`config.mk`:
```
export PLATFORM = asap7
export DESIGN_NAME = central_register_bank
export DESIGN_NICKNAME = d
export VERILOG_FILES = /design/src/rtl/central_register_bank_pkg.sv /design/src/rtl/central_register_bank_cell.sv /design/src/rtl/central_register_bank.sv
export SDC_FILE = /design/constraint.sdc
export NUM_CORES = 1
export LEC_CHECK = 0
export BUFFER_PORTS_ARGS = -buffer_cell BUFx2_ASAP7_75t_R
export CAP_MARGIN = 20
export CORE_ASPECT_RATIO = 0.7
export CORE_MARGIN = 0.5
export CORE_UTILIZATION = 50
export CORNER = WC
export DETAILED_ROUTE_END_ITERATION = 16
export PLACE_DENSITY = 0.72
export SETUP_SLACK_MARGIN = 5.0
export SYNTH_ARGS = -nofsm -noshare
export SYNTH_HDL_FRONTEND = slang
export SYNTH_SLANG_ARGS = --single-unit
```
`constraint.sdc`:
```
# times in ps, capacitances in fF
create_clock -name SIM_CLK -period 190 [get_ports SIM_CLK]
set_input_delay 28.5 -clock SIM_CLK [delete_from_list [all_inputs] [get_ports SIM_CLK]]
set_output_delay 28.5 -clock SIM_CLK [all_outputs]
set_load 3 [all_outputs]
```
`src/rtl/central_register_bank_pkg.sv`:
```
// rtl/central_register_bank_pkg.sv - shared widths, bit positions and cycle helpers
package central_register_bank_pkg;

    localparam int WIDTH = 16;
    localparam logic [WIDTH-1:0] Z_RESET_DEFAULT = 16'o04000;

    // Bit positions use hardware numbering (bit 16 = MSB); subtract 1 for indices.
    localparam int SGN         = 16;
    localparam int OVF         = 15;
    localparam int EDOP_SRC_HI = 14;
    localparam int EDOP_SRC_LO = 8;
    localparam int EDOP_DST_HI = 7;
    localparam int EDOP_DST_LO = 1;

    function automatic logic [WIDTH-1:0] cyl16(input logic [WIDTH-1:0] w);
        return {w[WIDTH-2:0], w[WIDTH-1]};
    endfunction

    function automatic logic [WIDTH-1:0] cyr16(input logic [WIDTH-1:0] w);
        return {w[0], w[WIDTH-1:1]};
    endfunction

endpackage

```
`src/rtl/central_register_bank_cell.sv`:
```
// rtl/central_register_bank_cell.sv - register with clear-then-OR load rule
module central_reg_cell #(
    parameter int             W         = 16,
    parameter logic [W-1:0]   RESET_VAL = '0
) (
    input  logic         clk,
    input  logic         resetn,
    input  logic         clr,
    input  logic         wr,
    input  logic [W-1:0] din,
    output logic [W-1:0] q
);

    always_ff @(posedge clk) begin
        if (!resetn) begin
            q <= RESET_VAL;
        end else begin
            q <= (clr ? '0 : q) | (wr ? din : '0);
        end
    end

endmodule

```
`src/rtl/central_register_bank.sv`:
```
// rtl/central_register_bank.sv - central registers A, L, Q, Z, B, G with gated read/write buses
module central_register_bank
    import central_register_bank_pkg::*;
#(
    parameter int               WIDTH_P = WIDTH,
    parameter logic [WIDTH-1:0] Z_RESET = Z_RESET_DEFAULT
) (
    input  logic               SIM_CLK,
    input  logic               SIM_RST,
    input  logic [WIDTH_P-1:0] WL_n,
    input  logic               CAG,
    input  logic               CLG1G,
    input  logic               CLG2G,
    input  logic               CQG,
    input  logic               CZG,
    input  logic               CBG,
    input  logic               CGG,
    input  logic               WAG_n,
    input  logic               WLG_n,
    input  logic               WQG_n,
    input  logic               WZG_n,
    input  logic               WBG_n,
    input  logic               WG1G_n,
    input  logic               WG3G_n,
    input  logic               WG5G_n,
    input  logic               WEDOPG_n,
    input  logic               RAG_n,
    input  logic               RLG_n,
    input  logic               RQG_n,
    input  logic               RZG_n,
    input  logic               RGG_n,
    input  logic               RBHG_n,
    input  logic               RBLG_n,
    input  logic               RCG_n,
    output logic [WIDTH_P-1:0] RL_n,
    output logic [11:0]        Z_OUT,
    output logic               OVF_n,
    output logic               A15_n,
    output logic               A16_n
);

    logic [WIDTH-1:0] w;
    logic [WIDTH-1:0] a, l, q, z, b, g;
    logic [WIDTH-1:0] g_din;
    logic             g_wr;
    logic [WIDTH-1:0] rd;

    assign w = ~WL_n;

    // G write gates wire-OR their transformed bus terms.
    always_comb begin
        g_din = '0;
        if (!WG1G_n) g_din = g_din | w;
        if (!WG3G_n) g_din = g_din | cyl16(w);
        if (!WG5G_n) g_din = g_din | cyr16(w);
        if (!WEDOPG_n) begin
            g_din[EDOP_DST_HI-1:EDOP_DST_LO-1] = g_din[EDOP_DST_HI-1:EDOP_DST_LO-1]
                                               | w[EDOP_SRC_HI-1:EDOP_SRC_LO-1];
        end
    end

    assign g_wr = !WG1G_n || !WG3G_n || !WG5G_n || !WEDOPG_n;

    central_reg_cell #(.W(WIDTH)) u_a (
        .clk(SIM_CLK), .resetn(SIM_RST), .clr(CAG), .wr(!WAG_n), .din(w), .q(a)
    );

    // L clears in two independent fields: L[14:1] and L[16:15].
    central_reg_cell #(.W(14)) u_l_lo (
        .clk(SIM_CLK), .resetn(SIM_RST), .clr(CLG1G), .wr(!WLG_n), .din(w[13:0]), .q(l[13:0])
    );

    central_reg_cell #(.W(2)) u_l_hi (
        .clk(SIM_CLK), .resetn(SIM_RST), .clr(CLG2G), .wr(!WLG_n), .din(w[15:14]), .q(l[15:14])
    );

    central_reg_cell #(.W(WIDTH)) u_q (
        .clk(SIM_CLK), .resetn(SIM_RST), .clr(CQG), .wr(!WQG_n), .din(w), .q(q)
    );

    central_reg_cell #(.W(WIDTH), .RESET_VAL(Z_RESET)) u_z (
        .clk(SIM_CLK), .resetn(SIM_RST), .clr(CZG), .wr(!WZG_n), .din(w), .q(z)
    );

    central_reg_cell #(.W(WIDTH)) u_b (
        .clk(SIM_CLK), .resetn(SIM_RST), .clr(CBG), .wr(!WBG_n), .din(w), .q(b)
    );

    central_reg_cell #(.W(WIDTH)) u_g (
        .clk(SIM_CLK), .resetn(SIM_RST), .clr(CGG), .wr(g_wr), .din(g_din), .q(g)
    );

    always_comb begin
        rd = '0;
        if (!RAG_n)  rd = rd | a;
        if (!RLG_n)  rd = rd | l;
        if (!RQG_n)  rd = rd | q;
        if (!RZG_n)  rd = rd | z;
        if (!RGG_n)  rd = rd | g;
        if (!RCG_n)  rd = rd | ~b;
        if (!RBHG_n) rd = rd | {b[15:7], 7'b0};
        if (!RBLG_n) rd = rd | {9'b0, b[6:0]};
    end

    assign RL_n  = ~rd;
    assign Z_OUT = z[11:0];
    assign OVF_n = ~(a[SGN-1] ^ a[OVF-1]);
    assign A16_n = ~a[SGN-1];
    assign A15_n = ~a[OVF-1];

endmodule
```
==> results of run 1 <==
-- worst max-delay path, cell delays in order, from the launching register on --
cell      delay, ps
DFFHQNx1         96
INVx1            24
OA222x2          54
AND3x4           39
BUFx6f           25
-- registers in the layout, summed over array words and instances (netlist names) --
signal    flops
u_l_lo.q     14
u_z.q        16
u_g.q        16
u_q.q        16
u_b.q        16
u_a.q        16
u_l_hi.q      2
-- cell type report --
| type | count | area (um2) |
|---|---|---|
| Clock buffer | 16 | 2.056 |
| Fill cell | 676 | 42.44 |
| Multi-Input combinational cell | 278 | 35.68 |
| Inverter | 35 | 1.779 |
| Sequential cell | 96 | 27.99 |
| Tap cell | 72 | 2.100 |
| Timing Repair Buffer | 251 | 24.95 |
-- where the power goes --
part           leakage (nW)  switching [mW]  internal [mW]  total, mW
clock network          36.5           0.156          0.155      0.311
registers               268          0.0206          0.497      0.518
logic                   960           0.142          0.190      0.332
-- path summary, 6_finish.rpt --
path	cells after the start	slack (ps)	end	startpoint
hold / removal	3	5	u_b.q[8]$_SDFF_PN0_	WL_n[8]
hold reg to reg	2	107	u_z.q[15]$_SDFF_PN0_	u_z.q[15]$_SDFF_PN0_
setup reg to reg	6	-97	u_a.q[14]$_SDFF_PN0_	u_a.q[14]$_SDFF_PN0_
setup / recovery	4	-176	RL_n[15]	u_b.q[15]$_SDFF_PN0_
-- routing by layer --
| metal | part of all wire [%] | global-route usage, % |
|---|---|---|
| M3 | 46 | 25.54 |
| M4 | 14 | 5.424 |
| M7 | 0 | 0 |
| M2 | 38 | 34.48 |
| M5 | 2.1 | 2.663 |
| M6 | 0 | 0 |
-- stage by stage --
step                cell area [um2]  setup TNS, ps
finish                        94.55          -5675
global route                  94.55          -6364
CTS                           93.41          -5435
detailed placement            84.20          -2238
global placement              84.20          -2104
floorplan                     72.78         -514.7
-- cell families after synthesis --
logic type / synth area share (%)
compound gates: 36.18
buf+inv: 11.27
simple gates: 12.46
flops: 39.86
xor+xnor: 0.2284
-- Yosys cell counts (all sizes together) --
cell type / n / area, um2
OAI22: 104 / 15.16
DFFHQN: 96 / 27.99
AND2: 84 / 7.348
BUF: 72 / 6.386
INV: 35 / 1.531
OA22: 27 / 3.937
OA222: 23 / 4.024
OA21: 17 / 1.735
AND3: 16 / 1.400
AO21: 5 / 0.4374
OAI21: 1 / 0.1166
XNOR2: 1 / 0.1604
-- repair_timing --
item	4_1_cts	5_1_grt
resized for setup	195	58
endpoints found under the setup margin	122	122
hold buffers	25	3
setup buffers	29	41
hold endpoints to repair	30	11
pin swaps	23	30
==> key figures, run 1 <==
STA
  • RSZ-0062 raised after global routing: true
  • Hold Violations, Final: 0
  • Max-slew headroom: 53.48%
  • Final worst clock skew: 0 ps
  • FMAX: 2734 MHz
  • Hold slack: 4.812 ps
  • Slew Limit Fails: 0
  • Minimum clock period: 365.7 ps
  • Tcrit/Tclk final: 192.5%
  • Worst-margin pin slew: 148.9 ps
  • Setup violations, final: 117
  • Setup ws final: -175.7 ps

Synth
  • Synth warn: 1
  • Synth unique cells: 17
  • Synth Register Bits: 96
  • Mapped cell area: 70.23 um2
  • Seq/Total Area, Yosys: 39.86%
  • Syn_area_per_cell: 0.1460 um2
  • Syn Inst Count: 481
  • Post-synth net total: 523

Run status
  • Failing checks: setup timing
  • Status: complete, but fails checks

Detailed routing
  • Wirelength per Cell: 2.479 um
  • Drt pass-1 iters: 4
  • Via Count: 5720
  • M2 wire length: 705 um
  • Antenna-violating nets left: 0
  • M3 routed WL: 849 um
  • Routed M4 length: 259 um
  • DRC: 0
  • Vias per Instance: 7.647
  • First DRT Iteration DRCs: 135
  • WL final: 1854 um

Worst hold path
  • Worst Hold Class: input port to register

Clock tree
  • Sink Count: 96
  • TritonCTS clock tree: built
  • CTS Buffer Depth: 2
  • CTS clk-pin slew, worst paths: 43 ps
  • CTS H-Tree Depth: 3
  • Clock Root Buffer: BUFx4
  • Number of CTS-inserted buffers: 9
  • Clk Latency, worst-skew pair: 97 ps

Placed design
  • Buffers on Ports: 72
  • GP Congestion: 0.5945
  • Placed Instances: 686
  • Post-place setup slack: -78.30 ps
  • HPWL after DPL: 1314 um

Setup path
  • CP Launch Type: register
  • Worst setup EP type: primary output
  • Max FO, Critical Path: 3
  • Worst path required time: 162 ps
  • Critical path type: register to primary output
  • Critical Path AT: 337 ps

Finish
  • Diode count: 0
  • Share of layout cells above drive strength 1: 66.86%
  • Final #Nets: 713
  • Commonest non-fill, non-tap cell in the layout: OAI22x1
  • Most frequent cells in the layout: OAI22x1, BUFx3, DFFHQNx1, AND2x2, BUFx2
  • Final core occ: 69.02%
  • Synthesis-to-layout area growth: 34.63%
  • Cell Count, Final, Fillers Out: 748

Floorplanning
  • Row count: 36
  • DIE AREA: 165.5 um2
  • Initial Utilization: 51.27%
  • I/O pins: 73
  • Die W: 15.17 um
  • Die Ht: 10.92 um
  • Core area: 137.0 um2

Power and ir drop
  • Worst VDD drop: 0.005207 V
  • Power consumption: 1.161 mW
  • PD cells: 12280 nW/um2
  • LEAKAGE: 1265 nW

Global route
  • First-pass GRT wire length: 2831 um
  • Largest net degree at the start of global routing: 35
  • GRT Residual Overflow: 0
  • Number of global-route vias before repair: 5468
  • GRT Total Usage: 13.88%

Run
  • Max-cap viol count: 0
Note: power is estimated with default switching activity, not from simulation.
==> run 2: changes to the inputs <==
--- a/config.mk
+++ b/config.mk
@@ -7,12 +7,14 @@
 export LEC_CHECK = 0
 export BUFFER_PORTS_ARGS = -buffer_cell BUFx2_ASAP7_75t_R
 export CAP_MARGIN = 20
+export CELL_PAD_IN_SITES_DETAIL_PLACEMENT = 1
+export CELL_PAD_IN_SITES_GLOBAL_PLACEMENT = 1
 export CORE_ASPECT_RATIO = 0.7
 export CORE_MARGIN = 0.5
-export CORE_UTILIZATION = 50
+export CORE_UTILIZATION = 42
 export CORNER = WC
 export DETAILED_ROUTE_END_ITERATION = 16
-export PLACE_DENSITY = 0.72
+export PLACE_DENSITY = 0.74
 export SETUP_SLACK_MARGIN = 5.0
 export SYNTH_ARGS = -nofsm -noshare
 export SYNTH_HDL_FRONTEND = slang
==> run 2 against run 1 <==
Net effect: the run still ends with setup timing unresolved; cell area grew 0.45%; power about the same; global-route usage is 1.1 points lower; fmax is 0.16% higher; sequential share of layout area down 0.13 points; die area up 17%; cell count is 1.1% higher; utilization fell by 10 points; worst setup slack improved by 0.59 ps; wire length up 7.9%; combinational power hardly changed; non-clock buffer count grew 2; critical endpoint is now RL_n[12].
==> key figures, run 2 (same netlist as run 1, synthesis figures left out) <==
Floorplanning
  • I/O pins: 73 (unchanged)
  • Initial Utilization: 43.34% (-7.9 points)
  • Die W: 16.46 um (+8.5%)
  • Core area: 162.1 um2 (+18%)
  • Row count: 39 (+8.3%)
  • Die Ht: 11.82 um (+8.3%)
  • DIE AREA: 194.5 um2 (+17%)

Power and ir drop
  • Power consumption: 1.161 mW (about the same)
  • Net switching power: 322.8 uW (+1.6%)
  • PD cells: 12230 nW/um2 (-0.45%)
  • Worst VDD drop: 0.005314 V (+2.0%)
  • P_int: 837.1 uW (-0.60%)
  • Comb power frac: 28.9% (+0.3 points)
  • Seq pwr share: 44.5% (about the same)
  • Net Sw Frac: 27.80% (+0.43 points)
  • Clock network power share: 26.6% (-0.2 points)
  • LEAKAGE: 1272 nW (+0.55%)

STA
  • Hold Violations, Final: 0 (unchanged)
  • Setup ws final: -175.1 ps (+0.5850 ps)
  • Max-slew headroom: 51.95% (-1.5 points)
  • Worst-margin pin slew: 153.8 ps (+4.905 ps)
  • Final worst clock skew: 0 ps (unchanged)
  • Slew Limit Fails: 0 (unchanged)
  • Setup violations, final: 117 (unchanged)
  • Minimum clock period: 365.1 ps (-0.5850 ps)
  • Tcrit/Tclk final: 192.2% (-0.31 points)
  • FMAX: 2739 MHz (+0.16%)
  • RSZ-0062 raised after global routing: true

Finish
  • Share of layout cells above drive strength 1: 66.37% (-0.49 points)
  • Most frequent cells in the layout: BUFx3, OAI22x1, DFFHQNx1, AND2x2, BUFx2
  • Synthesis-to-layout area growth: 35.23%
  • Filler Cell Count: 1100 (+63%)
  • Diode count: 0 (unchanged)
  • Commonest non-fill, non-tap cell in the layout: BUFx3
  • Final #Nets: 715 (+0.28%)

Detailed routing
  • Vias per Instance: 7.614 (-0.44%)
  • Antenna-violating nets left: 0 (unchanged)
  • Via Count: 5756 (+0.63%)
  • Wirelength per Cell: 2.647 um (+6.8%)
  • DRC: 0 (unchanged)
  • Drt pass-1 iters: 4 (unchanged)
  • First DRT Iteration DRCs: 102 (-24%)
  • WL final: 2001 um (+7.9%)

Setup path
  • Setup crit start: u_b.q[12]$_SDFF_PN0_
  • Max FO, Critical Path: 3 (unchanged)
  • Worst path required time: 162 ps (about the same)
  • CP Launch Type: register
  • Critical path type: register to primary output
  • RR Startpoint: u_a.q[15]$_SDFF_PN0_
  • CP endpoint: RL_n[12]
  • Critical Path AT: 337 ps (about the same)
  • Worst setup EP type: primary output
  • R2R Path End: u_a.q[15]$_SDFF_PN0_
  • Reg2reg path depth: 5 (-1)
  • FF-to-FF setup slack: -60 ps (+37 ps)

Clock tree
  • CTS clk-pin slew, worst paths: 41 ps (-2 ps)
  • CTS H-Tree Depth: 3 (unchanged)
  • Number of CTS-inserted buffers: 9 (unchanged)
  • Sink Count: 96 (unchanged)
  • Clock Root Buffer: BUFx4
  • TritonCTS clock tree: built
  • CTS Buffer Depth: 2 (unchanged)
  • Clk Latency, worst-skew pair: 97 ps (about the same)

Placed design
  • GP Congestion: 0.5607 (-5.7%)
  • HPWL after DPL: 1397 um (+6.4%)
  • Post-place setup slack: -81.55 ps (-3.247 ps)
  • Buffers on Ports: 72 (unchanged)

Global route
  • GRT Residual Overflow: 0 (unchanged)
  • Largest net degree at the start of global routing: 20 (-43%)
  • First-pass GRT wire length: 2996 um (+5.8%)
  • Number of global-route vias before repair: 5456 (-0.22%)
  • GRT Total Usage: 12.79% (-1.1 points)

Run status
  • Failing checks: setup timing
  • Status: complete, but fails checks

Worst hold path
  • Worst Hold Class: input port to register

Run
  • Max-cap viol count: 0 (unchanged)
## run 2: timing repair
item | CTS | global route
setup endpoints to repair | 125 | 125
gates resized for setup | 193 | 59
hold buffers | 17 | 5
pin swaps | 39 | 50
gates cloned | 0 | 0
setup buffers | 28 | 44
endpoints found under the hold margin | 15 | 7
## run 2: metrics by stage
| step | cells | utilization (%) | area (um2) | TNS (ps) | hold WS, ps |
|---|---|---|---|---|---|
| global route | 756 | 58.61 | 94.97 | -6512 | 0.7831 |
| CTS | 744 | 57.71 | 93.52 | -5447 | 0.08946 |
| finish | 756 | 58.61 | 94.97 | -5678 | 4.519 |
| detailed placement | 699 | 52.44 | 84.99 | -2360 | 77.97 |
| floorplan | 481 | - | 72.78 | -514.7 | 46.24 |
| global placement | 699 | 52.44 | 84.99 | -2180 | 77.26 |
## run 2: how the worst min path moves through the flow
stage | from | to | slack (ps) | cells after the start
final | CAG | u_a.q[5]$_SDFF_PN0_ | 5 | 4
after global routing | CAG | u_a.q[5]$_SDFF_PN0_ | 0.8 | 4
after CTS | CBG | u_b.q[0]$_SDFF_PN0_ | 0.09 | 4
after detailed placement | CLG2G | u_l_hi.q[0]$_SDFF_PN0_ | 78 | 3
after global placement | CLG2G | u_l_hi.q[0]$_SDFF_PN0_ | 77 | 3
after floorplan | CLG2G | u_l_hi.q[0]$_SDFF_PN0_ | 46 | 2
## run 2: routing by layer
metal	vias to the layer above	global-route usage, %	routed length, um
M1	2116	-	-
M2	3245	32.28	824
M3	345	24.29	927
M4	50	3.953	211
M5	0	2.056	38
M6	0	0	0
M7	-	0	0
## run 2: layout make-up
class | instances | area [um2] | area share, %
multi-input cells | 278 | 35.68 | 37.57
flip-flops and latches | 96 | 27.99 | 29.47
repair buffers | 253 | 25.25 | 26.59
well taps | 78 | 2.274 | 2.395
clock buffers | 14 | 1.866 | 1.965
inverters | 35 | 1.720 | 1.811
clock inverters | 2 | 0.1895 | 0.1996
## run 2: worst max-delay path: stages, from the launching register on
cell      delay, ps
DFFHQNx1         96
INVx1            27
OA222x2          54
AND3x4           38
BUFx6f           25
## run 2: power groups by stage
stage                     Clock, mW  Combinational [mW]  Sequential [mW]
after floorplan                   0               0.202            0.535
after global placement            0               0.278            0.534
after detailed placement          0               0.282            0.534
after CTS                     0.311               0.328            0.516
after global routing          0.325               0.348            0.518
final                         0.309               0.335            0.517
